**src/rtl/decoder_pkg.sv**
```systemverilog
// rtl/decoder_pkg.sv - shared types, widths and sizing helpers for the decoder upsample/concat stage
package decoder_pkg;

  localparam int DATA_W = 16;
  localparam int FRAC_W = 8;

  typedef enum logic [2:0] {
    IDLE,
    LOAD,
    EMIT_UP,
    EMIT_SKIP,
    DONE
  } state_e;

  // One buffered low-res row: every channel of every pixel in the row.
  function automatic int buf_depth(input int w, input int c_up);
    return w * c_up;
  endfunction

  // Bits needed to hold a counter whose largest value is max_val.
  function automatic int cnt_w(input int max_val);
    return (max_val < 1) ? 1 : $clog2(max_val + 1);
  endfunction

endpackage

```
**src/rtl/decoder_row_buffer.sv**
```systemverilog
// rtl/decoder_row_buffer.sv - one low-res row of words, synchronous write and asynchronous read
module decoder_row_buffer
  import decoder_pkg::*;
#(
  parameter int DEPTH  = 32,
  parameter int ADDR_W = 5
) (
  input  logic              clk,
  input  logic              we_i,
  input  logic [ADDR_W-1:0] waddr_i,
  input  logic [DATA_W-1:0] wdata_i,
  input  logic [ADDR_W-1:0] raddr_i,
  output logic [DATA_W-1:0] rdata_o
);

  // Contents are never cleared; every location is written before it is read in a row.
  logic [DATA_W-1:0] mem_q [DEPTH];

  // Write port: one word per accepted low-res input.
  always_ff @(posedge clk) begin
    if (we_i) begin
      mem_q[waddr_i] <= wdata_i;
    end
  end

  assign rdata_o = mem_q[raddr_i];

endmodule

```
**src/rtl/decoder_upsample_concat.sv**
```systemverilog
// rtl/decoder_upsample_concat.sv - 2x nearest upsample of a low-res map interleaved with skip channels
// Build option: define DECODER_UP_RELU_EN to force negative upsampled words to zero.
module decoder_upsample_concat
  import decoder_pkg::*;
#(
  parameter int IN_WIDTH      = 8,
  parameter int IN_HEIGHT     = 8,
  parameter int UP_CHANNELS   = 4,
  parameter int SKIP_CHANNELS = 4
) (
  input  logic              clk,
  input  logic              rst,
  input  logic              start,
  input  logic [DATA_W-1:0] up_data,
  input  logic              up_valid,
  output logic              up_ready,
  input  logic [DATA_W-1:0] skip_data,
  input  logic              skip_valid,
  output logic              skip_ready,
  output logic [DATA_W-1:0] out_data,
  output logic              out_valid,
  input  logic              out_ready,
  output logic              out_last,
  output logic              busy,
  output logic              done
);

  localparam int BUF_DEPTH = buf_depth(IN_WIDTH, UP_CHANNELS);
  localparam int ADDR_W    = cnt_w(BUF_DEPTH - 1);
  localparam int OX_W      = cnt_w(2 * IN_WIDTH - 1);
  localparam int ROW_W     = cnt_w(IN_HEIGHT - 1);
  localparam int CH_MAX    = (UP_CHANNELS > SKIP_CHANNELS) ? UP_CHANNELS - 1 : SKIP_CHANNELS - 1;
  localparam int CH_W      = cnt_w(CH_MAX);

  localparam logic [ADDR_W-1:0] ADDR_LAST = ADDR_W'(BUF_DEPTH - 1);
  localparam logic [OX_W-1:0]   OX_LAST   = OX_W'(2 * IN_WIDTH - 1);
  localparam logic [ROW_W-1:0]  ROW_LAST  = ROW_W'(IN_HEIGHT - 1);
  localparam logic [CH_W-1:0]   CHU_LAST  = CH_W'(UP_CHANNELS - 1);
  localparam logic [CH_W-1:0]   CHS_LAST  = CH_W'(SKIP_CHANNELS - 1);

  state_e            state_q;
  logic [ROW_W-1:0]  row_q;
  logic              sub_q;
  logic [OX_W-1:0]   ox_q;
  logic [CH_W-1:0]   ch_q;
  logic [ADDR_W-1:0] addr_q;
  logic              busy_q;
  logic              done_q;
  logic              up_ready_q;

  logic              buf_we;
  logic [ADDR_W-1:0] rd_addr;
  logic [DATA_W-1:0] rd_data;
  logic [DATA_W-1:0] up_word;
  logic              up_xfer;
  logic              skip_xfer;
  logic              frame_end;

  assign up_xfer   = up_ready_q && up_valid;
  assign skip_xfer = (state_q == EMIT_SKIP) && skip_valid && out_ready;
  assign buf_we    = up_xfer;

  // Each high-res column pair maps back onto the same low-res pixel.
  assign rd_addr   = ADDR_W'((int'(ox_q) >> 1) * UP_CHANNELS + int'(ch_q));

  // Final high-res pixel of the frame: last low-res row, replay pass, last column.
  assign frame_end = (row_q == ROW_LAST) && sub_q && (ox_q == OX_LAST);

  decoder_row_buffer #(
    .DEPTH  (BUF_DEPTH),
    .ADDR_W (ADDR_W)
  ) u_row_buffer (
    .clk     (clk),
    .we_i    (buf_we),
    .waddr_i (addr_q),
    .wdata_i (up_data),
    .raddr_i (rd_addr),
    .rdata_o (rd_data)
  );

`ifdef DECODER_UP_RELU_EN
  assign up_word = rd_data[DATA_W-1] ? '0 : rd_data;
`else
  assign up_word = rd_data;
`endif

  // Frame sequencer: load a row, then emit it twice with skip channels after each pixel.
  always_ff @(posedge clk or negedge rst) begin
    if (!rst) begin
      state_q    <= IDLE;
      row_q      <= '0;
      sub_q      <= 1'b0;
      ox_q       <= '0;
      ch_q       <= '0;
      addr_q     <= '0;
      busy_q     <= 1'b0;
      done_q     <= 1'b0;
      up_ready_q <= 1'b0;
    end else begin
      case (state_q)
        IDLE: begin
          if (start) begin
            state_q    <= LOAD;
            row_q      <= '0;
            sub_q      <= 1'b0;
            ox_q       <= '0;
            ch_q       <= '0;
            addr_q     <= '0;
            busy_q     <= 1'b1;
            up_ready_q <= 1'b1;
          end
        end
        LOAD: begin
          if (up_xfer) begin
            if (addr_q == ADDR_LAST) begin
              addr_q     <= '0;
              ch_q       <= '0;
              up_ready_q <= 1'b0;
              state_q    <= EMIT_UP;
            end else begin
              addr_q <= addr_q + ADDR_W'(1);
            end
          end
        end
        EMIT_UP: begin
          if (out_ready) begin
            if (ch_q == CHU_LAST) begin
              ch_q    <= '0;
              state_q <= EMIT_SKIP;
            end else begin
              ch_q <= ch_q + CH_W'(1);
            end
          end
        end
        EMIT_SKIP: begin
          if (skip_xfer) begin
            if (ch_q == CHS_LAST) begin
              ch_q <= '0;
              if (ox_q != OX_LAST) begin
                ox_q    <= ox_q + OX_W'(1);
                state_q <= EMIT_UP;
              end else if (!sub_q) begin
                sub_q   <= 1'b1;
                ox_q    <= '0;
                state_q <= EMIT_UP;
              end else if (row_q != ROW_LAST) begin
                row_q      <= row_q + ROW_W'(1);
                sub_q      <= 1'b0;
                ox_q       <= '0;
                up_ready_q <= 1'b1;
                state_q    <= LOAD;
              end else begin
                done_q  <= 1'b1;
                state_q <= DONE;
              end
            end else begin
              ch_q <= ch_q + CH_W'(1);
            end
          end
        end
        DONE: begin
          done_q  <= 1'b0;
          busy_q  <= 1'b0;
          state_q <= IDLE;
        end
        default: begin
          state_q    <= IDLE;
          busy_q     <= 1'b0;
          done_q     <= 1'b0;
          up_ready_q <= 1'b0;
        end
      endcase
    end
  end

  // Output steering: buffered up words, or skip words passed straight through.
  always_comb begin
    out_data   = '0;
    out_valid  = 1'b0;
    out_last   = 1'b0;
    skip_ready = 1'b0;
    case (state_q)
      EMIT_UP: begin
        out_valid = 1'b1;
        out_data  = up_word;
      end
      EMIT_SKIP: begin
        out_valid  = skip_valid;
        out_data   = skip_data;
        skip_ready = out_ready;
        out_last   = frame_end && (ch_q == CHS_LAST);
      end
      default: begin
        out_data = '0;
      end
    endcase
  end

  assign up_ready = up_ready_q;
  assign busy     = busy_q;
  assign done     = done_q;

endmodule

```
**config.mk**
```make
export PLATFORM = ihp-sg13g2
export DESIGN_NAME = decoder_upsample_concat
export DESIGN_NICKNAME = d
export VERILOG_FILES = /design/src/rtl/decoder_pkg.sv /design/src/rtl/decoder_row_buffer.sv /design/src/rtl/decoder_upsample_concat.sv
export SDC_FILE = /design/constraint.sdc
export NUM_CORES = 1
export LEC_CHECK = 0
export ABC_AREA = 0
export BUFFER_PORTS_ARGS = -buffer_cell sg13g2_buf_2
export CAP_MARGIN = 15
export CELL_PAD_IN_SITES_DETAIL_PLACEMENT = 0
export CELL_PAD_IN_SITES_GLOBAL_PLACEMENT = 1
export CORE_MARGIN = 17
export CORE_UTILIZATION = 54
export DETAILED_ROUTE_END_ITERATION = 7
export PLACE_DENSITY = 0.9
export SYNTH_ARGS = -nofsm -noshare
export SYNTH_HDL_FRONTEND = slang
export SYNTH_SLANG_ARGS = --single-unit
```
**constraint.sdc**
```tcl
create_clock -name clk -period 1.7 [get_ports clk]
set_input_delay 0.34 -clock clk [delete_from_list [all_inputs] [get_ports clk]]
set_output_delay 0.34 -clock clk [all_outputs]
set_load 0.01 [all_outputs]
```
**ihp-sg13g2_excerpts/config.mk**
```make
# Some lines of ihp-sg13g2/config.mk
# The design's config.mk overrides what is set with ?=.
export DONT_USE_CELLS += \
sg13g2_lgcp_1 \
sg13g2_sighold \
sg13g2_slgcp_1 \
sg13g2_dfrbp_2
export MIN_ROUTING_LAYER    ?= Metal2
export MAX_ROUTING_LAYER    ?= Metal5
```
**ihp-sg13g2_excerpts/tech.lef**
```lef
# Some lines of ihp-sg13g2/lef/sg13g2_tech.lef
LAYER Metal1
  TYPE ROUTING ;
  DIRECTION HORIZONTAL ;
  PITCH 0.42 ;
  WIDTH 0.16 ;
END Metal1
LAYER Metal2
  TYPE ROUTING ;
  DIRECTION VERTICAL ;
  PITCH 0.48 ;
  WIDTH 0.20 ;
END Metal2
LAYER Metal3
  TYPE ROUTING ;
  DIRECTION HORIZONTAL ;
  PITCH 0.42 ;
  WIDTH 0.20 ;
END Metal3
LAYER Metal4
  TYPE ROUTING ;
  DIRECTION VERTICAL ;
  PITCH 0.48 ;
  WIDTH 0.20 ;
END Metal4
LAYER Metal5
  TYPE ROUTING ;
  DIRECTION HORIZONTAL ;
  PITCH 0.42 ;
  WIDTH 0.20 ;
END Metal5
# Some lines of ihp-sg13g2/lef/sg13g2_stdcell.lef
SITE CoreSite
  CLASS CORE ;
  SIZE 0.48 BY 3.78 ;
END CoreSite
```
**ihp-sg13g2_excerpts/setRC.tcl**
```tcl
# Some lines of ihp-sg13g2/setRC.tcl
# kohm/um and pF/um, for estimates until the routed wires are extracted.
set_layer_rc -layer Metal2 -resistance 2.53519E-03 -capacitance 1.69121E-04
set_layer_rc -layer Metal3 -resistance 1.54329E-03 -capacitance 1.82832E-04
set_layer_rc -layer Metal4 -resistance 6.31424E-04 -capacitance 1.66454E-04
set_layer_rc -layer Metal5 -resistance 6.84051E-04 -capacitance 8.57431E-05
set_wire_rc -signal -resistance 2.07259E-03 -capacitance 1.73072E-04
set_wire_rc -clock -resistance 2.48603E-03 -capacitance 1.44812E-04
```
**ihp-sg13g2_excerpts/cells.lib**
```liberty
/* Excerpt of the cell library that the flow read, with its values unchanged. Cells: for some kinds
   of gate, the type with the most instances after synthesis of run 1. Some cells of the worst setup
   path after layout of run 1 are included. Some of that path's arcs have their delay table, in
   full. Of an arc's conditions, only those that set its delay on the path are kept. Other cells,
   attributes and tables are omitted. */
/* ihp-sg13g2/lib/sg13g2_stdcell_typ_1p20V_25C.lib */
library (sg13g2_stdcell_typ_1p20V_25C) {
  delay_model : table_lookup;
  capacitive_load_unit (1,pf);
  leakage_power_unit : "1pW";
  time_unit : "1ns";
  voltage_unit : "1V";
  nom_temperature : 25;
  nom_voltage : 1.2;
  operating_conditions (sg13g2_stdcell_typ_1p20V_25C) {
    process : 1;
    temperature : 25;
    voltage : 1.2;
  }
  lu_table_template (TIMING_DELAY_7x7ds1) {
    variable_1 : input_net_transition;
    variable_2 : total_output_net_capacitance;
  }
  cell (sg13g2_a22oi_1) {
    area : 10.8486;
    pin (Y) {
      direction : "output";
      function : "!((A1*A2)+(B1*B2))";
      timing () {
        related_pin : "B1";
        timing_sense : negative_unate;
        timing_type : combinational;
        when : "(A1 * !A2)";
        cell_rise (TIMING_DELAY_7x7ds1) {
          index_1 ("0.0186, 0.0966, 0.174, 0.3294, 0.6408, 1.263, 2.5074");
          index_2 ("0.001, 0.0234, 0.039, 0.0648, 0.108, 0.18, 0.3");
          values ( \
            "0.0570122, 0.189285, 0.279486, 0.428416, 0.677611, 1.09264, 1.78424", \
            "0.0875936, 0.225227, 0.315707, 0.46484, 0.714441, 1.12967, 1.82213", \
            "0.108453, 0.259634, 0.350844, 0.499918, 0.749359, 1.16515, 1.85599", \
            "0.1374, 0.321113, 0.41991, 0.572738, 0.822456, 1.23777, 1.92887", \
            "0.176961, 0.416226, 0.535882, 0.70812, 0.969771, 1.38781, 2.07851", \
            "0.227735, 0.547114, 0.701041, 0.916426, 1.22169, 1.67299, 2.37297", \
            "0.292571, 0.718108, 0.926576, 1.20906, 1.60081, 2.14383, 2.92616" \
          );
        }
      }
    }
    pin (A1) {
      direction : "input";
      capacitance : 0.00310361;
    }
    pin (A2) {
      direction : "input";
      capacitance : 0.00309569;
    }
    pin (B1) {
      direction : "input";
      capacitance : 0.00303787;
    }
    pin (B2) {
      direction : "input";
      capacitance : 0.00301539;
    }
  }
  cell (sg13g2_buf_1) {
    area : 7.2576;
    cell_leakage_power : 110.317;
    pin (X) {
      direction : "output";
      function : "A";
    }
    pin (A) {
      direction : "input";
      capacitance : 0.00226339;
    }
  }
  cell (sg13g2_buf_16) {
    area : 45.36;
    pin (X) {
      direction : "output";
      function : "A";
      timing () {
        related_pin : "A";
        timing_sense : positive_unate;
        timing_type : combinational;
        cell_rise (TIMING_DELAY_7x7ds1) {
          index_1 ("0.0186, 0.0966, 0.174, 0.3294, 0.6408, 1.263, 2.5074");
          index_2 ("0.001, 0.3744, 0.624, 1.0368, 1.728, 2.88, 4.8");
          values ( \
            "0.0559696, 0.129942, 0.174003, 0.246122, 0.366899, 0.567565, 0.901839", \
            "0.09361, 0.168776, 0.212744, 0.284899, 0.405533, 0.606663, 0.940961", \
            "0.118026, 0.195208, 0.238981, 0.311206, 0.431669, 0.632459, 0.966917", \
            "0.153532, 0.234971, 0.278392, 0.350112, 0.470125, 0.670778, 1.00496", \
            "0.20233, 0.294003, 0.336776, 0.408536, 0.527923, 0.72739, 1.06152", \
            "0.267844, 0.375442, 0.419163, 0.490642, 0.60992, 0.808407, 1.14129", \
            "0.357741, 0.487835, 0.534002, 0.609052, 0.728364, 0.926306, 1.25873" \
          );
        }
      }
    }
    pin (A) {
      direction : "input";
      capacitance : 0.0170499;
    }
  }
  cell (sg13g2_dfrbpq_1) {
    area : 48.9888;
    cell_leakage_power : 510.516;
    pin (Q) {
      direction : "output";
      function : "IQ";
    }
    pin (CLK) {
      direction : "input";
      capacitance : 0.00276968;
    }
    pin (D) {
      direction : "input";
      capacitance : 0.00141962;
    }
    pin (RESET_B) {
      direction : "input";
      capacitance : 0.00508666;
    }
    ff (IQ,IQN) {
      clear : "RESET_B'";
      clocked_on : "CLK";
      next_state : "D";
    }
  }
  cell (sg13g2_mux2_1) {
    area : 18.144;
    cell_leakage_power : 246.339;
    pin (X) {
      direction : "output";
      function : "(!S*A0)+(S*A1)";
    }
    pin (A0) {
      direction : "input";
      capacitance : 0.00278055;
    }
    pin (A1) {
      direction : "input";
      capacitance : 0.00288461;
    }
    pin (S) {
      direction : "input";
      capacitance : 0.00505031;
    }
  }
  cell (sg13g2_nor2_1) {
    area : 7.2576;
    cell_leakage_power : 82.9235;
    pin (Y) {
      direction : "output";
      function : "!(A+B)";
    }
    pin (A) {
      direction : "input";
      capacitance : 0.00304068;
    }
    pin (B) {
      direction : "input";
      capacitance : 0.00291906;
    }
  }
}
```
# [Yosys cells after proc, flatten, opt, wreduce, memory -nomap -nowiden]
# Memories as Yosys holds them, arrays and structs flattened.
# Cells that the tools add are included.
[totals] regBits=21 latch_bits=0 ram_bits=512 romBits=0 inputBits=38 out_inout_bits=22 wordCells=127 memories=1
[mem_list] name="u_row_buffer.mem_q" words=32 word_bits=16 read_ports=1 rd_clocked_by_memory_dff=0 write_ports=1 line="decoder_row_buffer.sv:17" rtl="logic [DATA_W-1:0] mem_q [DEPTH];"
[op_classes] add_sub_neg=5 mul=0 n_div=0 n_lt_le_gt_ge=0 eq_ne=22 shifts=0 n_mux=65 bitwise_logic=3 reduce_logical=22
[op_table] operator="2-to-1 mux 3 bit" count=16
[op_table] operator="case mux 16 bit (2 select lines)" count=1
[op_table] operator="2-to-1 mux 4 bit" count=6
[op_table] operator="2-to-1 mux 1 bit" count=23
[op_table] operator="!= test 2 bit, second input constant" count=9
[op_table] operator="2-to-1 mux 5 bit" count=3
[op_table] operator="AND reduction 7 bit" count=2
[op_table] operator="2-to-1 mux 2 bit" count=6
[op_table] operator="case mux 3 bit (4 select lines)" count=1
[op_table] operator="AND reduction 6 bit" count=2
[op_table] operator="case mux 5 bit (2 select lines)" count=1
[op_table] operator="AND reduction 5 bit" count=2
[op_table] operator="AND reduction 9 bit" count=1
[op_table] operator="case mux 1 bit (2 select lines)" count=4
[op_table] operator="case mux 2 bit (4 select lines)" count=1
[op_table] operator="case mux 4 bit (2 select lines)" count=1
[op_table] operator="equality test 3 x 2 -> 1 bit, second input constant" count=2
[op_table] operator="equality test 3 bit, second input constant" count=2
[op_table] operator="logical AND 1 bit" count=6
[op_table] operator="case mux 3 bit (2 select lines)" count=1
[op_table] operator="OR reduction 3 bit" count=2
[op_table] operator="adder 5 x 1 -> 5 bit, second input constant" count=1
[op_table] operator="adder 5 x 2 -> 5 bit" count=1
[op_table] operator="equality test 5 bit, second input constant" count=1
[op_table] operator="other kinds (18)" count=22

# [Logic depth before layout (Yosys ltp)]
# Gate-level depths: netlist of run 1.
[logic_depth] depth_word=7 depth_mapped=9 mapped_depth_nobuf=5

# [Modules after synthesis]
# Synthesis of run 1 repeated with hierarchy kept, for this count alone.
[unflattened] cells_unflattened=1723 hier_area_um2=47789.4
[by_module_without_submodules] mod="decoder_row_buffer" instances=1 cells_per_inst=1514 area_per_inst_um2=45004.4 seq_area_each_um2=25082.3
[by_module_without_submodules] mod="decoder_upsample_concat" instances=1 cells_per_inst=209 area_per_inst_um2=2785.1 seq_area_each_um2=1028.8

# [Worst setup path before layout of run 1]
# OpenSTA, ideal clock, no wires.
[synth_timing] kind="reg-to-output" start="register ch_q[0]" end="output port out_data[12]" arrival_time_ns=1.106 required_time_ns=1.360 path_slack_ns=0.254 stages_incl_launch_ff=8 n_path_buf=4 cell_sequence="dfrbpq_1 -> buf_8 -> buf_8 -> buf_8 -> buf_4 -> mux4_1 -> a221oi_1 -> a21oi_1"
[synth_between] elab_chain_cells=3
[synth_rtl] element="from (decl)" line="decoder_upsample_concat.sv:45" rtl="logic [CH_W-1:0] ch_q;"
[synth_rtl] element="from (signal assigned)" line="decoder_upsample_concat.sv:131" rtl="ch_q <= ch_q + CH_W'(1);"
[synth_rtl] element="from (signal assigned)" line="decoder_upsample_concat.sv:157" rtl="ch_q <= ch_q + CH_W'(1);"
[synth_rtl] element="adder 5 x 2 -> 5 bit" line="decoder_upsample_concat.sv:64" rtl="assign rd_addr = ADDR_W'((int'(ox_q) >> 1) * UP_CHANNELS + int'(ch_q));"
[synth_rtl] element="memory read (32 x 16 bit)"
[synth_rtl] element="case mux 16 bit (2 select lines)" line="decoder_upsample_concat.sv:182" rtl="case (state_q)"
[synth_rtl] element="to (decl)" line="decoder_upsample_concat.sv:20" rtl="output logic [DATA_W-1:0] out_data,"
# Every way passes these cells.

# [Worst setup path in the final report of run 1]
[layout_timing] start="register ch_q[0]" end="output port out_data[11]"
# The elaborated chain is that of the path after synthesis.

# [Use of the excerpt's cells after synthesis of run 1]
[synth_cell_usage] lib_cell="mux2_1" count=552 total_area_um2=10015.5
[synth_cell_usage] lib_cell="dfrbpq_1" count=533 total_area_um2=26111.0
[synth_cell_usage] lib_cell="buf_1" count=82 total_area_um2=595.1
[synth_cell_usage] lib_cell="nor2_1" count=55 total_area_um2=399.2
[synth_cell_usage] lib_cell="a22oi_1" count=13 total_area_um2=141.0
[synth_cell_usage] lib_cell="types not in the excerpt (29)" count=536 total_area_um2=9678.0
[synth_cell_usage] lib_cell="all cells" count=1771 total_area_um2=46939.9

# [Worst setup path after layout of run 1, arc by arc]
# With extracted wires. A load is pins plus wire; the timer also models wire resistance, so a delay can differ from the table's value at that load.
[layout_launch] kind="reg-to-output" launch_clk_at_ns=0.3293
[layout_arcs] lib_cell="dfrbpq_2" pins="CLK->Q" edge_in_out="rise->rise" wire_delay_in_ns=0.0000 input_transition_ns=0.0253 fanout=2 load_cap_pF=0.0131 cell_delay_ns=0.1896 t_out_ns=0.5189
[layout_arcs] lib_cell="buf_8" pins="A->X" edge_in_out="rise->rise" wire_delay_in_ns=0.0001 input_transition_ns=0.0401 fanout=2 load_cap_pF=0.0298 cell_delay_ns=0.0776 t_out_ns=0.5966
[layout_arcs] lib_cell="buf_16" pins="A->X" edge_in_out="rise->rise" wire_delay_in_ns=0.0002 input_transition_ns=0.0284 fanout=7 load_cap_pF=0.1223 cell_delay_ns=0.0828 t_out_ns=0.6796
[layout_arcs] lib_cell="buf_16" pins="A->X" edge_in_out="rise->rise" wire_delay_in_ns=0.0043 input_transition_ns=0.0437 fanout=5 load_cap_pF=0.0553 cell_delay_ns=0.0787 t_out_ns=0.7626
[layout_arcs] lib_cell="buf_8" pins="A->X" edge_in_out="rise->rise" wire_delay_in_ns=0.0004 input_transition_ns=0.0280 fanout=1 load_cap_pF=0.0122 cell_delay_ns=0.0648 t_out_ns=0.8278
[layout_arcs] lib_cell="mux4_1" pins="S0->X" edge_in_out="rise->fall" wire_delay_in_ns=0.0002 input_transition_ns=0.0200 fanout=1 load_cap_pF=0.0070 cell_delay_ns=0.2174 t_out_ns=1.0453
[layout_arcs] lib_cell="a22oi_1" pins="B1->Y" edge_in_out="fall->rise" wire_delay_in_ns=0.0001 input_transition_ns=0.0491 fanout=1 load_cap_pF=0.0268 cell_delay_ns=0.2230 t_out_ns=1.2684
[layout_arcs] lib_cell="a21oi_1" pins="A2->Y" edge_in_out="rise->fall" wire_delay_in_ns=0.0009 input_transition_ns=0.2528 fanout=1 load_cap_pF=0.0065 cell_delay_ns=0.1370 t_out_ns=1.4062
[layout_arcs] lib_cell="nand2b_1" pins="A_N->Y" edge_in_out="fall->fall" wire_delay_in_ns=0.0001 input_transition_ns=0.0830 fanout=1 load_cap_pF=0.0113 cell_delay_ns=0.1335 t_out_ns=1.5398
[layout_arcs] lib_cell="buf_2" pins="A->X" edge_in_out="fall->fall" wire_delay_in_ns=0.0002 input_transition_ns=0.0862 fanout=1 load_cap_pF=0.0146 cell_delay_ns=0.1111 t_out_ns=1.6511
[layout_capture] arrival_time_ns=1.6513 required_time_ns=1.3600 path_slack_ns=-0.2913

==> out/metrics.json, run 1 <==
{
  "cts_root_buffer": {"value": "buf_16"},
  "slew_headroom": {"value": 87.1, "unit": "%"},
  "port-buffer-count": {"value": 59},
  "synth_compound_gate_area_share": {"value": 3.05, "unit": "%"},
  "tap_cells": {"value": 0},
  "place_congestion": {"value": 0.458},
  "synth.avg_cell_area": {"value": 26.5, "unit": "µm²"},
  "tritoncts_num_sinks": {"value": 533},
  "setup.worst_path.start": {"value": "ch_q[0]$_DFFE_PN0P_"},
  "outcome": {"value": "finished with violations"},
  "seq_area_frac_synth": {"value": 55.6, "unit": "%"},
  "final_cell_mix": {"value": "mux2_1, dfrbpq_1, tiehi"},
  "dpl_worst_slack": {"value": -0.0467, "unit": "ns"},
  "synthFlopType": {"value": "dfrbpq_1"},
  "critical-path-top-delay-family": {"value": "buffers and inverters"},
  "initial_core_util": {"value": 54.8, "unit": "%"},
  "synth-xor-area-share": {"value": 0, "unit": "%"},
  "dr_total_vias": {"value": 15900},
  "wl": {"value": 90300, "unit": "µm"},
  "power.clock.fraction": {"value": 32.3, "unit": "%"},
  "timing.final.hold_violations": {"value": 0},
  "ant_diodes": {"value": 0},
  "vias_per_cell": {"value": 6.29},
  "clock_skew": {"value": 0.00951, "unit": "ns"},
  "tritoncts": {"value": "done"},
  "timing.critical_path.depth": {"value": 9},
  "final_hpwl_dp": {"value": 67300, "unit": "µm"},
  "synth_comb_area_leader": {"value": "multiplexers"},
  "power_report.internal_total": {"value": 30.8, "unit": "mW"},
  "layout.cells.non_filler": {"value": 2528},
  "synthDistinctLibCells": {"value": 34},
  "yosys_register_bits": {"value": 533},
  "crit_buf_inv": {"value": 5},
  "timing_worst_slew_pin_value": {"value": 0.325, "unit": "ns"},
  "comb_power_share": {"value": 21.5, "unit": "%"},
  "dieHeight": {"value": 329, "unit": "µm"},
  "violations_in_the_final_reports": {"value": "max-fanout violations, negative setup slack"},
  "swShare": {"value": 18.8, "unit": "%"},
  "cap_violations": {"value": 0},
  "regToRegEndpoint": {"value": "u_row_buffer.mem_q[11][2]$_DFFE_PP_"},
  "htreeDepth": {"value": 4},
  "track_usage": {"value": 10.8, "unit": "%"},
  "post_synth_and_or_nand_nor_area_fraction": {"value": 3.61, "unit": "%"},
  "postLayoutSetupSlackWorst": {"value": -0.291, "unit": "ns"},
  "ys_warn_count": {"value": 1},
  "initialDrtViolationCount": {"value": 863},
  "drive_gt1_share": {"value": 14.6, "unit": "%"},
  "cts_hold_buffers": {"value": 0},
  "critical_path.reg2reg.startpoint": {"value": "addr_q[3]$_DFFE_PN0P_"},
  "drv_fanout": {"value": 1},
  "utilization": {"value": 66.2, "unit": "%"},
  "ant_nets": {"value": 0},
  "critical_path.endpoint_type": {"value": "primary output"},
  "syn-cell-area": {"value": 46900, "unit": "µm²"},
  "timing.critical_path.arrival": {"value": 1.65, "unit": "ns"},
  "min-delay-path-class": {"value": "primary input to async pin"},
  "post_synth_mux_area_share": {"value": 31.2, "unit": "%"},
  "regToRegSetupSlack": {"value": 0.15, "unit": "ns"},
  "clkSlewWorstSetupHoldPaths": {"value": 0.03, "unit": "ns"},
  "crit_path_cell_trace": {"value": "buf_8 > buf_16 > buf_16 > buf_8 > mux4_1 > a22oi_1 > a21oi_1 > nand2b_1 > buf_2"},
  "cp-endpoint": {"value": "out_data[11]"},
  "gr-total-overflow": {"value": 0},
  "worstPathRequired": {"value": 1.36, "unit": "ns"},
  "layout_commonest_cell": {"value": "mux2_1"},
  "post-route-cell-area": {"value": 56700, "unit": "µm²"},
  "critPathMaxFanout": {"value": 7},
  "nFillCells": {"value": 3630},
  "syn_inst": {"value": 1771},
  "fp.dieArea": {"value": 108000, "unit": "µm²"},
  "finalSetupViolations": {"value": 16},
  "antenna_found_initial": {"value": 0},
  "drc": {"value": 0},
  "io_pins": {"value": 60},
  "min_period_over_period": {"value": 117, "unit": "%"},
  "firstDrtPassIters": {"value": 5},
  "power.density_cell_area": {"value": 669, "unit": "nW/µm²"},
  "finish.net_count": {"value": 2554},
  "setup_repair_after_global_routing_missed_its_margin": {"value": "yes"},
  "width_of_the_chip": {"value": 329, "unit": "µm"},
  "cts_buffers": {"value": 84},
  "cpMaxStageDelayCell": {"value": "mux4_1"},
  "core_area": {"value": 85600, "unit": "µm²"},
  "p_seq_share": {"value": 46.1, "unit": "%"},
  "wl_per_cell": {"value": 35.7, "unit": "µm"},
  "critical_path.max_stage_delay": {"value": 0.22, "unit": "ns"},
  "placed_cell_area": {"value": 51400, "unit": "µm²"},
  "clkLatencyLatePin": {"value": 0.33, "unit": "ns"},
  "worstSetupPathType": {"value": "register to primary output"},
  "grt_pass1_vias": {"value": 17200},
  "placed_cells_incl_taps": {"value": 2410},
  "p_sw": {"value": 7.15, "unit": "mW"},
  "drv_slew": {"value": 0},
  "fmaxAchievable": {"value": 502, "unit": "MHz"},
  "largest_net_degree_at_the_start_of_global_routing": {"value": 17},
  "total_leakage_power": {"value": 2260, "unit": "nW"},
  "final_critical_path_time_including_i_o_delays_and_setup": {"value": 1.99, "unit": "ns"},
  "grt_first_pass_wirelength": {"value": 135000, "unit": "µm"},
  "worst_setup_sp_type": {"value": "register"},
  "cts_max_path_buffers": {"value": 3},
  "row_count": {"value": 77},
  "ir_drop": {"value": 12.0, "unit": "mV"},
  "syn_to_final_growth": {"value": 20.8, "unit": "%"},
  "worstRegToRegCells": {"value": 6}
}
-- flip-flops by register name, indices dropped and copies added, names as in the netlist, 2 cells and up --
register	count
ch_q	2
row_q	3
state_q	3
u_row_buffer.mem_q	512
addr_q	5
ox_q	4
-- how the worst min path moves through the flow --
| stage | end | depth (start not counted) | from |
|---|---|---|---|
| after floorplan | row_q[2]$_DFFE_PN0P_ | 2 | row_q[2]$_DFFE_PN0P_ |
| after global placement | row_q[2]$_DFFE_PN0P_ | 2 | row_q[2]$_DFFE_PN0P_ |
| after detailed placement | row_q[2]$_DFFE_PN0P_ | 2 | row_q[2]$_DFFE_PN0P_ |
| after CTS | up_ready$_DFFE_PN0P_ | 1 | rst |
| after global routing | up_ready$_DFFE_PN0P_ | 1 | rst |
| final | up_ready$_DFFE_PN0P_ | 1 | rst |
-- power groups by stage --
| stage | combinational, mW | sequential [mW] | clock [mW] |
|---|---|---|---|
| after floorplan | 5.51 | 17.6 | 0 |
| after global placement | 7.27 | 17.6 | 0 |
| after detailed placement | 7.31 | 17.6 | 0 |
| after CTS | 7.85 | 17.5 | 12.3 |
| after global routing | 8.49 | 17.5 | 12.7 |
| final | 8.17 | 17.5 | 12.3 |
-- cell families after synthesis --
| logic type | Yosys count |
|---|---|
| flip-flops | 533 |
| multiplexers | 673 |
| AO/OA/AOI/OAI | 128 |
| other | 1 |
| buffers and inverters | 242 |
| AND/OR/NAND/NOR | 194 |
-- layout make-up --
type	instances	area, µm²	share of cell area, %
Clock buffer	98	4420	7.80
Inverter	23	132	0.234
Multi-Input combinational cell	995	17900	31.5
Sequential cell	533	26100	46.1
Tie cell	512	3720	6.56
Timing Repair Buffer	367	4420	7.80
-- synth_stat cells (2+ instances only) --
cell type | instances | share of area, %
nand2_1 | 33 | 0.51
dfrbpq_1 | 533 | 56
nor2_1 | 55 | 0.85
a21oi_2 | 2 | 0.062
buf_8 | 57 | 2.9
buf_4 | 50 | 1.5
a221oi_1 | 40 | 1.2
buf_1 | 82 | 1.3
and2_1 | 8 | 0.15
inv_1 | 20 | 0.23
nor2b_1 | 11 | 0.21
and3_1 | 3 | 0.081
buf_2 | 30 | 0.58
inv_2 | 3 | 0.046
nand2b_1 | 29 | 0.56
mux2_1 | 552 | 21
a22oi_1 | 13 | 0.30
nand3_1 | 13 | 0.25
nor3_2 | 2 | 0.070
mux4_1 | 121 | 9.8
nand3b_1 | 2 | 0.054
nand2b_2 | 5 | 0.15
a21o_1 | 5 | 0.14
or2_1 | 8 | 0.15
nand2_2 | 3 | 0.070
nor3_1 | 9 | 0.17
nor4_1 | 2 | 0.046
o21ai_1 | 43 | 0.83
a21oi_1 | 25 | 0.48
nand4_1 | 8 | 0.19
-- worst reg2reg max path: cells and delay by family (launching register included) --
family / cells / stage delay [ns]
mux: 1 / 0.22
buf+inv: 2 / 0.35
flops: 1 / 0.26
simple gates: 3 / 0.59
-- through the flow --
stage               hold WS (ns)  setup TNS (ns)  power (mW)
floorplan                  0.263               0        23.1
global placement           0.280         -0.0493        24.9
CTS                        0.160           -5.06        37.6
global route               0.162           -5.83        38.7
finish                     0.220           -3.79        37.9
detailed placement         0.299         -0.0721        24.9
-- routing by layer --
metal | part of all wire (%) | track usage [%] | wire, µm
Metal2 | 52 | 25.7 | 46600
Metal3 | 46 | 18.1 | 41300
Metal4 | 2.5 | 0.251 | 2290
Metal5 | 0.11 | 0 | 97
-- timing repair --
item,CTS,global route
setup buffers,13,8
pin swaps,27,24
gates cloned,0,0
gates resized for setup,66,26
endpoints found under the setup margin,18,18
(Power assumes the default switching activity.)
==> run 2, diff against run 1 <==
--- a/config.mk
+++ b/config.mk
@@ -17,3 +17,4 @@
 export SYNTH_ARGS = -nofsm -noshare
 export SYNTH_HDL_FRONTEND = slang
 export SYNTH_SLANG_ARGS = --single-unit
+export TNS_END_PERCENT = 10
==> out/metrics.json, run 2 (synthesis gave the netlist of run 1 again) <==
{
  "power.density_cell_area": {"value": 668, "unit": "nW/µm²", "change": "was 669 nW/µm²"},
  "place_congestion": {"value": 0.458, "change": "unchanged"},
  "layout_commonest_cell": {"value": "mux2_1", "change": "unchanged"},
  "ant_nets": {"value": 0, "change": "unchanged"},
  "final_hpwl_dp": {"value": 67300, "unit": "µm", "change": "unchanged"},
  "vias_per_cell": {"value": 6.26, "change": "was 6.29"},
  "row_count": {"value": 77, "change": "unchanged"},
  "syn_to_final_growth": {"value": 20.2, "unit": "%", "change": "was 20.8%"},
  "cts_buffers": {"value": 84, "change": "unchanged"},
  "wl": {"value": 89700, "unit": "µm", "change": "was 90300 µm"},
  "dr_total_vias": {"value": 15700, "change": "was 15900"},
  "tritoncts_num_sinks": {"value": 533, "change": "unchanged"},
  "timing.final.hold_violations": {"value": 0, "change": "unchanged"},
  "final_critical_path_time_including_i_o_delays_and_setup": {"value": 1.98, "unit": "ns", "change": "was 1.99 ns"},
  "layout.cells.non_filler": {"value": 2515, "change": "was 2528"},
  "track_usage": {"value": 10.8, "unit": "%", "change": "about the same"},
  "cap_violations": {"value": 0, "change": "unchanged"},
  "cts_root_buffer": {"value": "buf_16", "change": "unchanged"},
  "port-buffer-count": {"value": 59, "change": "unchanged"},
  "fp.dieArea": {"value": 108000, "unit": "µm²", "change": "unchanged"},
  "postLayoutSetupSlackWorst": {"value": -0.280, "unit": "ns", "change": "was -0.291 ns"},
  "dieHeight": {"value": 329, "unit": "µm", "change": "unchanged"},
  "clock_skew": {"value": 0.00909, "unit": "ns", "change": "was 0.00951 ns"},
  "drv_slew": {"value": 0, "change": "unchanged"},
  "worstSetupPathType": {"value": "register to primary output", "change": "unchanged"},
  "worstRegToRegCells": {"value": 6, "change": "unchanged"},
  "grt_first_pass_wirelength": {"value": 134000, "unit": "µm", "change": "was 135000 µm"},
  "critical_path.reg2reg.startpoint": {"value": "addr_q[3]$_DFFE_PN0P_", "change": "unchanged"},
  "largest_register_ff_count": {"value": 512, "change": "unchanged"},
  "violations_in_the_final_reports": {"value": "max-fanout violations, negative setup slack", "change": "unchanged"},
  "clkSlewWorstSetupHoldPaths": {"value": 0.03, "unit": "ns", "change": "about the same"},
  "wl_per_cell": {"value": 35.7, "unit": "µm", "change": "about the same"},
  "initial_core_util": {"value": 54.8, "unit": "%", "change": "unchanged"},
  "core_area": {"value": 85600, "unit": "µm²", "change": "unchanged"},
  "ir_drop": {"value": 12.1, "unit": "mV", "change": "was 12.0 mV"},
  "regToRegSetupSlack": {"value": 0.15, "unit": "ns", "change": "about the same"},
  "placed_cell_area": {"value": 51400, "unit": "µm²", "change": "unchanged"},
  "setup.worst_path.start": {"value": "ch_q[0]$_DFFE_PN0P_", "change": "unchanged"},
  "min-delay-path-class": {"value": "primary input to async pin", "change": "unchanged"},
  "final_cell_mix": {"value": "mux2_1, dfrbpq_1, tiehi", "change": "unchanged"},
  "outcome": {"value": "finished with violations", "change": "unchanged"},
  "finalSetupViolations": {"value": 17, "change": "was 16"},
  "grt_pass1_vias": {"value": 17200, "change": "about the same"},
  "reg_top3": {"value": "u_row_buffer.mem_q (512), addr_q (5), ox_q (4)", "change": "unchanged"},
  "finish.net_count": {"value": 2541, "change": "was 2554"},
  "regToRegEndpoint": {"value": "u_row_buffer.mem_q[11][2]$_DFFE_PP_", "change": "unchanged"},
  "gr-total-overflow": {"value": 0, "change": "unchanged"},
  "drc": {"value": 0, "change": "unchanged"},
  "placed_cells_incl_taps": {"value": 2410, "change": "unchanged"},
  "firstDrtPassIters": {"value": 5, "change": "unchanged"},
  "min_period_over_period": {"value": 116, "unit": "%", "change": "was 117%"},
  "drv_fanout": {"value": 1, "change": "unchanged"},
  "timing.critical_path.arrival": {"value": 1.64, "unit": "ns", "change": "was 1.65 ns"},
  "post-route-cell-area": {"value": 56400, "unit": "µm²", "change": "was 56700 µm²"},
  "cts_hold_buffers": {"value": 0, "change": "unchanged"},
  "slew_headroom": {"value": 86.9, "unit": "%", "change": "was 87.1%"},
  "io_pins": {"value": 60, "change": "unchanged"},
  "worstPathRequired": {"value": 1.36, "unit": "ns", "change": "about the same"},
  "nFillCells": {"value": 3654, "change": "was 3630"},
  "drive_gt1_share": {"value": 13.9, "unit": "%", "change": "was 14.6%"},
  "htreeDepth": {"value": 4, "change": "unchanged"},
  "antenna_found_initial": {"value": 0, "change": "unchanged"},
  "cts_max_path_buffers": {"value": 3, "change": "unchanged"},
  "top_reg_by_flops": {"value": "u_row_buffer.mem_q", "change": "unchanged"},
  "ant_diodes": {"value": 0, "change": "unchanged"},
  "clkLatencyLatePin": {"value": 0.33, "unit": "ns", "change": "about the same"},
  "setup_repair_after_global_routing_missed_its_margin": {"value": "yes", "change": "unchanged"},
  "fmaxAchievable": {"value": 505, "unit": "MHz", "change": "was 502 MHz"},
  "total_leakage_power": {"value": 2270, "unit": "nW", "change": "was 2260 nW"},
  "largest_net_degree_at_the_start_of_global_routing": {"value": 17, "change": "unchanged"},
  "worst_setup_sp_type": {"value": "register", "change": "unchanged"},
  "initialDrtViolationCount": {"value": 874, "change": "was 863"},
  "tap_cells": {"value": 0, "change": "unchanged"},
  "width_of_the_chip": {"value": 329, "unit": "µm", "change": "unchanged"},
  "critPathMaxFanout": {"value": 7, "change": "unchanged"},
  "cp-endpoint": {"value": "out_data[11]", "change": "unchanged"},
  "critical_path.endpoint_type": {"value": "primary output", "change": "unchanged"},
  "timing_worst_slew_pin_value": {"value": 0.328, "unit": "ns", "change": "was 0.325 ns"},
  "tritoncts": {"value": "done", "change": "unchanged"}
}
[run 2: worst max-delay path: stages (launching register included)]
cell,delay [ns]
dfrbpq_2,0.23
buf_16,0.11
buf_16,0.08
buf_2,0.08
mux4_1,0.22
a22oi_1,0.23
a21oi_1,0.14
nand2b_1,0.12
buf_2,0.10
[run 2: how the worst min path moves through the flow]
stage / from / endpoint / slack [ns] / cells after the start
floorplan: row_q[2]$_DFFE_PN0P_ / row_q[2]$_DFFE_PN0P_ / 0.26 / 2
global placement: row_q[2]$_DFFE_PN0P_ / row_q[2]$_DFFE_PN0P_ / 0.28 / 2
detailed placement: row_q[2]$_DFFE_PN0P_ / row_q[2]$_DFFE_PN0P_ / 0.30 / 2
CTS: rst / up_ready$_DFFE_PN0P_ / 0.16 / 1
global route: rst / up_ready$_DFFE_PN0P_ / 0.16 / 1
finish: rst / up_ready$_DFFE_PN0P_ / 0.22 / 1
[run 2: layer usage]
| metal | GRT usage [%] | vias up | wire length, µm |
|---|---|---|---|
| Metal5 | 0 | - | 45 |
| Metal4 | 0.318 | 7 | 2730 |
| Metal3 | 18.1 | 350 | 41300 |
| Metal2 | 25.5 | 7412 | 45600 |
| Metal1 | - | 7963 | - |
[run 2: metrics by stage]
stage          setup slack (ns)  TNS, ns  power, mW  util (%)  hold slack [ns]
6_report                 -0.280    -3.94       37.7      65.9            0.221
2_1_floorplan             0.254        0       23.1         -            0.263
5_1_grt                  -0.405    -6.31       38.5      65.9            0.162
4_1_cts                  -0.368    -5.08       37.5      65.7            0.160
3_5_place_dp            -0.0467  -0.0721       24.9      60.0            0.299
3_3_place_gp            -0.0323  -0.0493       24.9      60.0            0.280
[run 2: report_power, final]
group / internal (mW) / switching, mW / total (mW)
combinational: 4.95 / 2.99 / 7.94
clock: 8.32 / 3.94 / 12.3
sequential: 17.4 / 0.151 / 17.5
total: 30.6 / 7.08 / 37.7
[run 2: final cells by class]
cell class	count	area, µm²	area share, %
Sequential cell	533	26100	46.3
Multi-Input combinational cell	995	17800	31.6
Clock buffer	98	4420	7.84
Timing Repair Buffer	354	4190	7.43
Tie cell	512	3720	6.59
Inverter	23	132	0.235
[run 2: what timing repair did]
item / 4_1_cts / 5_1_grt
hold endpoints to repair: 0 / 0
setup endpoints to repair: 18 / 18
setup buffers: 4 / 3
pin swaps: 17 / 11
gates resized for setup: 48 / 18
